File: config.mk
export PLATFORM = asap7
export DESIGN_NAME = seq_div_responder_flat
export DESIGN_NICKNAME = d
export VERILOG_FILES = /design/src/rtl/seq_div_responder_pkg.sv /design/src/rtl/seq_div_responder_if.sv /design/src/rtl/seq_divider.sv /design/src/rtl/seq_div_responder.sv /design/src/flat_wrapper.sv
export SDC_FILE = /design/constraint.sdc
export NUM_CORES = 1
export LEC_CHECK = 0
export BUFFER_PORTS_ARGS = -buffer_cell BUFx4_ASAP7_75t_R
export CORE_MARGIN = 1
export CORE_UTILIZATION = 60
export CORNER = TC
export DETAILED_ROUTE_END_ITERATION = 8
export PLACE_DENSITY = 0.91
export SLEW_MARGIN = 40
export SYNTH_ARGS = -nofsm -noshare
export SYNTH_HDL_FRONTEND = slang
export SYNTH_SLANG_ARGS = --single-unit
File: constraint.sdc
# times in ps, capacitances in fF
create_clock -name clk -period 440 [get_ports clk]
set_clock_uncertainty 15 [all_clocks]
set_input_delay 44 -clock clk [delete_from_list [all_inputs] [get_ports clk]]
set_output_delay 44 -clock clk [all_outputs]
set_load 1 [all_outputs]
File: src/rtl/seq_div_responder_pkg.sv
// Shared types and constants for the sequential-divide responder core.
// The constant table is entry(i) = i*TableMul + TableOff.
package seq_div_responder_pkg;

  typedef enum logic [2:0] {
    StIdle,
    StLoad,
    StDiv,
    StAcc,
    StDone
  } state_e;

  localparam int unsigned TableMul = 37;
  localparam int unsigned TableOff = 11;
  localparam int unsigned RetW     = 32;

endpackage

File: src/rtl/seq_div_responder_if.sv
// Start/finish/return_val handshake between the board controller (master)
// and the compute core (slave).
interface seq_div_responder_if;
  import seq_div_responder_pkg::*;

  logic            start;
  logic            finish;
  logic [RetW-1:0] return_val;

  modport master (output start, input finish, input return_val);
  modport slave  (input start, output finish, output return_val);

endinterface

File: src/rtl/seq_divider.sv
// DIV_W-bit restoring divider: one quotient bit per cycle, MSB first.
// A zero divisor yields an all-ones quotient.
module seq_divider #(
  parameter int unsigned DIV_W = 8
) (
  input  logic             clk,
  input  logic             reset,
  input  logic             i_load,
  input  logic [DIV_W-1:0] i_dividend,
  input  logic [DIV_W-1:0] i_divisor,
  output logic [DIV_W-1:0] o_quotient,
  output logic             o_done
);

  localparam int unsigned CntW = $clog2(DIV_W + 1);

  logic [DIV_W-1:0] r_rem;
  logic [DIV_W-1:0] r_quo;
  logic [DIV_W-1:0] r_dvs;
  logic [CntW-1:0]  r_cnt;

  logic [DIV_W:0]   w_trial;
  logic [DIV_W-1:0] w_diff;
  logic             w_qbit;

  // r_quo holds the unconsumed dividend bits and fills with quotient bits from the LSB.
  always_comb begin
    w_trial = {r_rem, r_quo[DIV_W-1]};
    w_qbit  = (w_trial >= {1'b0, r_dvs});
    w_diff  = w_trial[DIV_W-1:0] - r_dvs;
  end

  always_ff @(posedge clk or posedge reset) begin
    if (reset) begin
      r_rem <= '0;
      r_quo <= '0;
      r_dvs <= '0;
      r_cnt <= '0;
    end else if (i_load) begin
      r_rem <= '0;
      r_quo <= i_dividend;
      r_dvs <= i_divisor;
      r_cnt <= CntW'(DIV_W);
    end else if (r_cnt != '0) begin
      r_rem <= w_qbit ? w_diff : w_trial[DIV_W-1:0];
      r_quo <= (r_quo << 1) | DIV_W'(w_qbit);
      r_cnt <= r_cnt - CntW'(1);
    end
  end

  assign o_quotient = r_quo;
  // High in the cycle whose closing edge retires the last quotient bit.
  assign o_done     = (r_cnt == CntW'(1));

endmodule

File: src/rtl/seq_div_responder.sv
// Stand-in compute core: on start, divides each constant-table entry by (index+1),
// sums the quotients and pulses finish with the sum on return_val.
module seq_div_responder
  import seq_div_responder_pkg::*;
#(
  parameter int unsigned DIV_W    = 8,
  parameter int unsigned NUM_INST = 4,
  parameter int unsigned ADDR_W   = 2
) (
  input logic                clk,
  input logic                reset,
  seq_div_responder_if.slave bus
);

  localparam logic [ADDR_W-1:0] LastIdx = ADDR_W'(NUM_INST - 1);

  state_e            r_state;
  state_e            w_state_d;
  logic [ADDR_W-1:0] r_idx;
  logic [RetW-1:0]   r_acc;
  logic [RetW-1:0]   r_return_val;
  logic              r_finish;

  logic              w_div_load;
  logic              w_div_done;
  logic [DIV_W-1:0]  w_dividend;
  logic [DIV_W-1:0]  w_divisor;
  logic [DIV_W-1:0]  w_quotient;

  function automatic logic [DIV_W-1:0] table_entry(input logic [ADDR_W-1:0] i);
    logic [31:0] v;
    v = 32'(i) * TableMul + TableOff;
    return v[DIV_W-1:0];
  endfunction

  function automatic logic [DIV_W-1:0] table_divisor(input logic [ADDR_W-1:0] i);
    logic [31:0] v;
    v = 32'(i) + 32'd1;
    return v[DIV_W-1:0];
  endfunction

  assign w_dividend = table_entry(r_idx);
  assign w_divisor  = table_divisor(r_idx);

  always_comb begin
    w_state_d  = r_state;
    w_div_load = 1'b0;
    unique case (r_state)
      StIdle: if (bus.start) w_state_d = StLoad;
      StLoad: begin
        w_div_load = 1'b1;
        w_state_d  = StDiv;
      end
      StDiv:  if (w_div_done) w_state_d = StAcc;
      StAcc:  w_state_d = (r_idx == LastIdx) ? StDone : StLoad;
      StDone: w_state_d = StIdle;
      default: w_state_d = StIdle;
    endcase
  end

  always_ff @(posedge clk or posedge reset) begin
    if (reset) r_state <= StIdle;
    else       r_state <= w_state_d;
  end

  // finish and return_val both register on the DONE edge so they appear in the same cycle.
  always_ff @(posedge clk or posedge reset) begin
    if (reset) begin
      r_idx        <= '0;
      r_acc        <= '0;
      r_return_val <= '0;
      r_finish     <= 1'b0;
    end else begin
      r_finish <= (r_state == StDone);
      if (r_state == StIdle && bus.start) begin
        r_idx        <= '0;
        r_acc        <= '0;
        r_return_val <= '0;
      end
      if (r_state == StAcc) begin
        r_acc <= r_acc + RetW'(w_quotient);
        if (r_idx != LastIdx) r_idx <= r_idx + ADDR_W'(1);
      end
      if (r_state == StDone) r_return_val <= r_acc;
    end
  end

  seq_divider #(
    .DIV_W(DIV_W)
  ) u_div (
    .clk        (clk),
    .reset      (reset),
    .i_load     (w_div_load),
    .i_dividend (w_dividend),
    .i_divisor  (w_divisor),
    .o_quotient (w_quotient),
    .o_done     (w_div_done)
  );

  assign bus.finish     = r_finish;
  assign bus.return_val = r_return_val;

endmodule

File: src/flat_wrapper.sv
// flat-port wrapper written by rule: the top's interface ports become plain ports
module seq_div_responder_flat import seq_div_responder_pkg::*;
#(
  parameter int unsigned DIV_W    = 8,
  parameter int unsigned NUM_INST = 4,
  parameter int unsigned ADDR_W   = 2
)
  (clk, reset, bus_start, bus_finish, bus_return_val);
  seq_div_responder_if bus_i ();
  input logic clk;
  input logic reset;
  input wire logic [$bits(bus_i.start)-1:0] bus_start;
  output wire logic [$bits(bus_i.finish)-1:0] bus_finish;
  output wire logic [$bits(bus_i.return_val)-1:0] bus_return_val;
  assign bus_i.start = bus_start;
  assign bus_finish = bus_i.finish;
  assign bus_return_val = bus_i.return_val;
  seq_div_responder #(.DIV_W(DIV_W), .NUM_INST(NUM_INST), .ADDR_W(ADDR_W)) u_core (.clk(clk), .reset(reset), .bus(bus_i));
endmodule
==> results of run 1 <==
worst min path at each step:
stage,start,end,slack [ps],cells past startpoint
6_report,reset,u_core.u_div.r_rem[4],17,3
5_1_grt,reset,u_core.u_div.r_rem[4],17,3
4_1_cts,reset,u_core.bus.return_val[10],2,2
3_5_place_dp,u_core.bus.return_val[10],u_core.bus.return_val[10],42,1
3_3_place_gp,u_core.bus.return_val[4],u_core.bus.return_val[4],43,1
2_1_floorplan,u_core.r_acc[31],u_core.bus.return_val[31],40,1
where the power goes:
group	switching (µW)	total [µW]	internal, µW
Clock	78.4	152	73.5
Sequential	79.1	328	249
Combinational	253	511	259
metrics by stage:
| step | total power [µW] | instances | util | cell area, µm² | setup WS [ps] |
|---|---|---|---|---|---|
| global route | 1025 | 726 | 0.6923 | 86.08 | 16.44 |
| global placement | 822.4 | 710 | 0.6773 | 84.21 | 38.52 |
| finish | 991.7 | 726 | 0.6923 | 86.08 | 21.67 |
| CTS | 988.2 | 725 | 0.6917 | 86.01 | 25.00 |
| floorplan | 802.7 | 621 | - | 80.12 | 57.45 |
| detailed placement | 837.3 | 710 | 0.6773 | 84.21 | 30.70 |
what timing repair did:
item | 4_1_cts | 5_1_grt
endpoints found under the setup margin | 0 | 0
hold buffers | 0 | 1
setup buffers | 0 | 0
endpoints found under the hold margin | 0 | 1
logic make-up after synthesis:
group | count (synthesis) | synth area share
simple gates | 141 | 0.1705
other cells | 1 | 0.0005748
flops | 93 | 0.4633
xor+xnor | 16 | 0.03372
compound gates | 146 | 0.2263
buf+inv | 123 | 0.08718
fa+ha+maj | 9 | 0.01839
routing by layer:
layer	global-route usage	vias up	part of all wire
M3	0.2125	367	0.55
M6	0	0	0.0015
M1	-	1931	-
M5	0.03613	4	0.028
M4	0.02001	46	0.088
M2	0.2147	2962	0.33
M7	0	-	0
final cells by class:
| class | instances | area, µm² | area share |
|---|---|---|---|
| Inverter | 83 | 3.660 | 0.04251 |
| Sequential cell | 93 | 35.25 | 0.4096 |
| Tie cell | 93 | 4.068 | 0.04726 |
| Multi-Input combinational cell | 312 | 34.16 | 0.3968 |
| Timing Repair Buffer | 48 | 4.753 | 0.05522 |
| Clock buffer | 15 | 1.793 | 0.02083 |
| Tap cell | 82 | 2.391 | 0.02778 |
flip-flops by register name, indices dropped and copies added, names as in the netlist:
| signal | flops |
|---|---|
| u_core.u_div.r_rem | 8 |
| u_core.r_state | 3 |
| u_core.u_div.o_quotient | 8 |
| u_core.u_div.r_dvs | 3 |
| u_core.u_div.r_cnt | 4 |
| u_core.r_acc | 32 |
| u_core.r_idx | 2 |
| u_core.bus.finish | 1 |
| u_core.bus.return_val | 32 |
Yosys cell counts, types with 4 or more instances:
| master | number |
|---|---|
| NAND2x1 | 19 |
| AO21x1 | 40 |
| OR3x1 | 21 |
| MAJx2 | 6 |
| AND3x1 | 20 |
| AOI211x1 | 4 |
| AOI21x1 | 8 |
| AND2x2 | 16 |
| OR4x1 | 17 |
| DFFASRHQNx1 | 93 |
| XOR2x2 | 9 |
| OA211x2 | 29 |
| BUFx2 | 38 |
| OAI22x1 | 36 |
| NOR2x1 | 22 |
| OR5x1 | 9 |
| OR2x2 | 13 |
| INVx1 | 83 |
| OAI21x1 | 12 |
| OA21x2 | 11 |
| XNOR2x2 | 7 |
critical path, stage by stage, from the launching register on:
cell and delay (ps):
DFFASRHQNx1 80, INVx1 26, FAx1 31, MAJx2 35
MAJx2 32, OA211x2 39, OR5x1 47, BUFx3 38
OA211x2 40, AO21x1 23
==> results by group, run 1 <==
Floorplanning
  • Row count: 41
  • Die Wd: 13.26 µm
  • Die area: 175.9 µm²
  • Core area: 124.3 µm²
  • Initial core utilization: 0.6120
  • Die Y-Extent: 13.26 µm
  • Io pins: 36

Setup path
  • Crit. End Element: flip-flop
  • Cells on worst reg2reg path: 9
  • Setup crit end: u_core.r_acc[17]
  • Arr. time, crit path: 464 ps
  • CP Launch Point: u_core.r_acc[1]
  • Crit path kind: flip-flop to flip-flop
  • Element type at the critical path start: flip-flop
  • R2R Path Start: u_core.r_acc[1]
  • Reg-to-reg slack, setup: 22 ps
  • Reg2reg end: u_core.r_acc[17]
  • Worst Path Max Fanout: 20
  • WP data required: 486 ps

Clocking
  • Clock Latency Late Sink: 66 ps
  • Total clock sinks: 93
  • CTS Buf Count: 9
  • CTS tree: built
  • Clock Pin Slew Worst Setup and Hold Paths: 26 ps
  • Post_cts resized: 0
  • Root buffer cell: BUFx4
  • Longest Clk Path Bufs: 2
  • H-tree depth: 3

Detailed routing
  • Initial drt markers: 154
  • Via Count: 5,310
  • DRC viols: 0
  • Routed Wire Length: 1379 µm
  • Vias per cell: 7.314
  • M2 WL: 459 µm
  • DR WL/cell: 1.899 µm
  • M3 wire len: 756 µm
  • M4 wire length: 122 µm
  • Drt pass-1 iters: 6
  • Routed Antenna Nets: 0

Synth
  • Post-synth ARST share: 1.000
  • Largest area contributor in the netlist: DFFASRHQNx1
  • Yosys Warn Count: 1
  • Synth Register Bits: 93
  • Netlist Area Pre-Place: 76.09 µm²
  • Share of the synthesized area in the top cell type: 0.4633
  • Most used DFF post-synth: DFFASRHQNx1
  • Mapped Avg Cell Area: 0.1438 µm²
  • Cells after Synth: 529
  • Synth area leaders: DFFASRHQNx1, OAI22x1, INVx1, AO21x1, OA211x2
  • Part of the Yosys area used for sequential elements: 0.4633
  • Yosys cell types: 33

Finish
  • Post-layout net count: 646
  • Share of cells above drive strength 1: 0.2484
  • Commonest cells after routing, fill and taps aside: DFFASRHQNx1, TIEHIx1, INVx1
  • Layout area overhead: 13.13%
  • FILL cells: 583
  • Antenna diodes: 0

Global route
  • Largest net degree at the start of global routing: 55
  • Vias in the first global route: 4,915
  • First-pass GRT wire length: 2290 µm
  • Grt ovf: 0
  • Total track usage: 0.09858

STA
  • RSZ-0062 raised after global routing: false
  • Hold Fails Final Rpt: 0
  • Setup TNS: 0 ps
  • Final Cycle Share: 0.9507
  • Fmax: 2390 MHz
  • Slew Viols, Final: 0
  • Slew headroom: 0.4850
  • Final setup vio count: 0
  • Tmin final: 418.3 ps
  • Tightest Pin Transition: 164.8 ps
  • Hold WS: 16.80 ps

Status
  • Status: finished, final reports clean

Run
  • Maxcap violations: 0

Placement
  • Gpl congestion: 0.5372
  • Placed wire-length estimate: 956.4 µm
  • I/O Buffers: 35

Power
  • LEAKAGE: 0.06027 µW
  • Maximum vdd ir drop: 4.923 mV
  • Power per cell area: 11,520 mW/mm²

Hold path
  • Tightest Hold Check Type: input port to asynchronous set/reset pin
Note: power is estimated with default switching activity, not from simulation.
==> inputs of run 2 (changes only) <==
Settings changed: CORE_ASPECT_RATIO from default to 2.
==> run 2 against run 1 <==
Design area increased by 2.4%. Combinational power increased by 2%. Final cell count grew 5.8%. Count of clock-buffer cells in the layout is 4 lower. Sequential power about the same. Maximum frequency up 3.6%. Sequential share of layout area decreased by 0.95 points. Core utilization grew 2.1 points. Power shrank 0.32%. Global-route usage increased by 0.10 points. Die area increased by 1.6%. First-iteration DRC count is 28% lower.
==> results by group, run 2 (same netlist as run 1, synthesis figures left out) <==
Detailed routing
  • DRC viols: 0 (unchanged)
  • DR WL/cell: 1.852 µm (-2.5%)
  • Routed Antenna Nets: 0 (unchanged)
  • Routed Wire Length: 1422 µm (+3.1%)
  • Drt pass-1 iters: 4 (-2)
  • M4 wire length: 96 µm (-21%)
  • Initial drt markers: 111 (-28%)
  • M3 wire len: 887 µm (+17%)
  • M2 WL: 399 µm (-13%)
  • Vias per cell: 6.911 (-5.5%)
  • Via Count: 5,308 (-0.038%)

STA
  • Hold Fails Final Rpt: 0 (unchanged)
  • Tightest Pin Transition: 168.5 ps (+3.722 ps)
  • Setup TNS: 0 ps (unchanged)
  • RSZ-0062 raised after global routing: false
  • Final setup vio count: 0 (unchanged)
  • Slew headroom: 0.4734 (-0.01163)
  • Slew Viols, Final: 0 (unchanged)
  • Fmax: 2476 MHz (+3.6%)
  • Final Cycle Share: 0.9177 (-0.03301)
  • Tmin final: 403.8 ps (-14.52 ps)

Finish
  • Commonest cells after routing, fill and taps aside: DFFASRHQNx1, TIEHIx1, INVx1
  • Area occupied by registers: 35.25 µm² (unchanged)
  • Finished Cell Area: 88.12 µm² (+2.4%)
  • Layout Cells excl Fill: 768 (+5.8%)
  • Multi-input combinational cell area: 34.16 µm² (unchanged)
  • FILL cells: 615 (+5.5%)
  • Share of cells above drive strength 1: 0.2577 (+0.009222)
  • Antenna diodes: 0 (unchanged)
  • Post-layout net count: 653 (+1.1%)
  • Layout area overhead: 15.81%

Setup path
  • Buf+Inv Stages, Crit Path: 2 (unchanged)
  • CP max stage cell: DFFASRHQNx1
  • Crit-path leading delay family: compound AO/OA/AOI/OAI gates
  • Arr. time, crit path: 449 ps (-15 ps)
  • CP max stage delay: 68 ps (-13 ps)
  • Crit. End Element: flip-flop
  • Element type at the critical path start: flip-flop
  • CP Cell Sequence: INVx1, FAx1, MAJx2, MAJx2, OA211x2, OR5x1, BUFx3, OA211x2, AO21x1
  • Crit path kind: flip-flop to flip-flop
  • Worst Path Max Fanout: 20 (unchanged)
  • WP data required: 485 ps (about the same)

Clocking
  • CTS tree: built
  • Total clock sinks: 93 (unchanged)
  • Clock Pin Slew Worst Setup and Hold Paths: 26 ps (about the same)
  • H-tree depth: 3 (unchanged)
  • Root buffer cell: BUFx4
  • Setup Buffers After CTS: 0 (unchanged)
  • Clock Latency Late Sink: 66 ps (about the same)
  • CTS Buf Count: 9 (unchanged)
  • Longest Clk Path Bufs: 2 (unchanged)

Floorplanning
  • Io pins: 36 (unchanged)
  • Die Y-Extent: 17.93 µm (+35%)
  • Die area: 178.6 µm² (+1.6%)
  • Die Wd: 9.963 µm (-25%)
  • Core area: 123.5 µm² (-0.70%)
  • Row count: 58 (+41%)
  • Initial core utilization: 0.6163 (+0.004337)

Power
  • Total Power: 988.5 µW (-0.32%)
  • LEAKAGE: 0.06201 µW (+2.9%)
  • Power per cell area: 11,220 mW/mm² (-2.6%)
  • Maximum vdd ir drop: 3.648 mV (-26%)

Global route
  • Largest net degree at the start of global routing: 59 (+7.3%)
  • Total track usage: 0.09958 (+0.001002)
  • Grt ovf: 0 (unchanged)
  • First-pass GRT wire length: 2337 µm (+2.1%)
  • GR Util M2: 0.1794 (-0.03533)
  • Grt M3 use: 0.2507 (+0.03817)
  • M4 Use GR: 0.01905 (-0.0009637)
  • Most Crowded Layer GR: M3
  • Vias in the first global route: 4,986 (+1.4%)

Status
  • Status: finished, final reports clean

Placement
  • Placed Area: 85.58 µm² (+1.6%)
  • Gpl congestion: 0.5508 (+2.5%)
  • DP Cell Count: 747 (+5.2%)
  • Placed wire-length estimate: 1059 µm (+11%)
  • I/O Buffers: 35 (unchanged)

Hold path
  • Tightest Hold Check Type: input port to asynchronous set/reset pin

Run
  • Maxcap violations: 0 (unchanged)
==> run 2: worst min-delay path, delay by kind of cell <==
| family | cells | cell delay, ps |
|---|---|---|
| buffers and inverters | 5 | 87 |
==> run 2: cell type report <==
cell class | count | share of cell area
tap | 116 | 0.03839
sequential | 93 | 0.4001
clock inverter | 5 | 0.004633
inverter | 83 | 0.04153
tie | 93 | 0.04616
multi-input combinational | 312 | 0.3877
clock buffer | 11 | 0.01439
timing repair buffer | 55 | 0.06717
==> run 2: final timing paths <==
path                                        endpoint  depth (start not counted)                       start  slack (ps)
hold reg to reg            u_core.bus.return_val[22]                          1   u_core.bus.return_val[22]          42
max in group asynchronous            u_core.r_acc[5]                          7                       reset         303
min in group clk                   u_core.r_state[0]                          4                   bus_start          32
setup reg to reg                    u_core.r_acc[26]                          9  u_core.u_div.o_quotient[1]          36
hold / removal             u_core.bus.return_val[27]                          5                       reset          18
setup / recovery                    u_core.r_acc[26]                          9  u_core.u_div.o_quotient[1]          36
==> run 2: report_power, final <==
part | total, µW | switching, µW | internal, µW
combinational | 521 | 257 | 264
clock | 142 | 84.3 | 57.4
sequential | 326 | 77.1 | 249
==> run 2: routing by layer <==
layer  vias up  part of all wire
M1        1946                 -
M2        3019              0.28
M3         294              0.62
M4          49             0.068
M5           0             0.027
M6           0                 0
M7           -                 0
==> run 2: what timing repair did <==
item | 4_1_cts | 5_1_grt
hold buffers | 1 | 2
resized for setup | 0 | 0
hold endpoints to repair | 3 | 4
==> run 2: metrics by stage <==
| step | setup slack (ps) | util | hold slack, ps |
|---|---|---|---|
| after floorplan | 57.45 | - | 40.44 |
| after global placement | 54.26 | 0.6932 | 42.45 |
| after detailed placement | 45.43 | 0.6932 | 42.42 |
| after CTS | 40.21 | 0.7074 | 17.07 |
| after global routing | 27.14 | 0.7137 | 15.64 |
| final | 36.20 | 0.7137 | 18.16 |
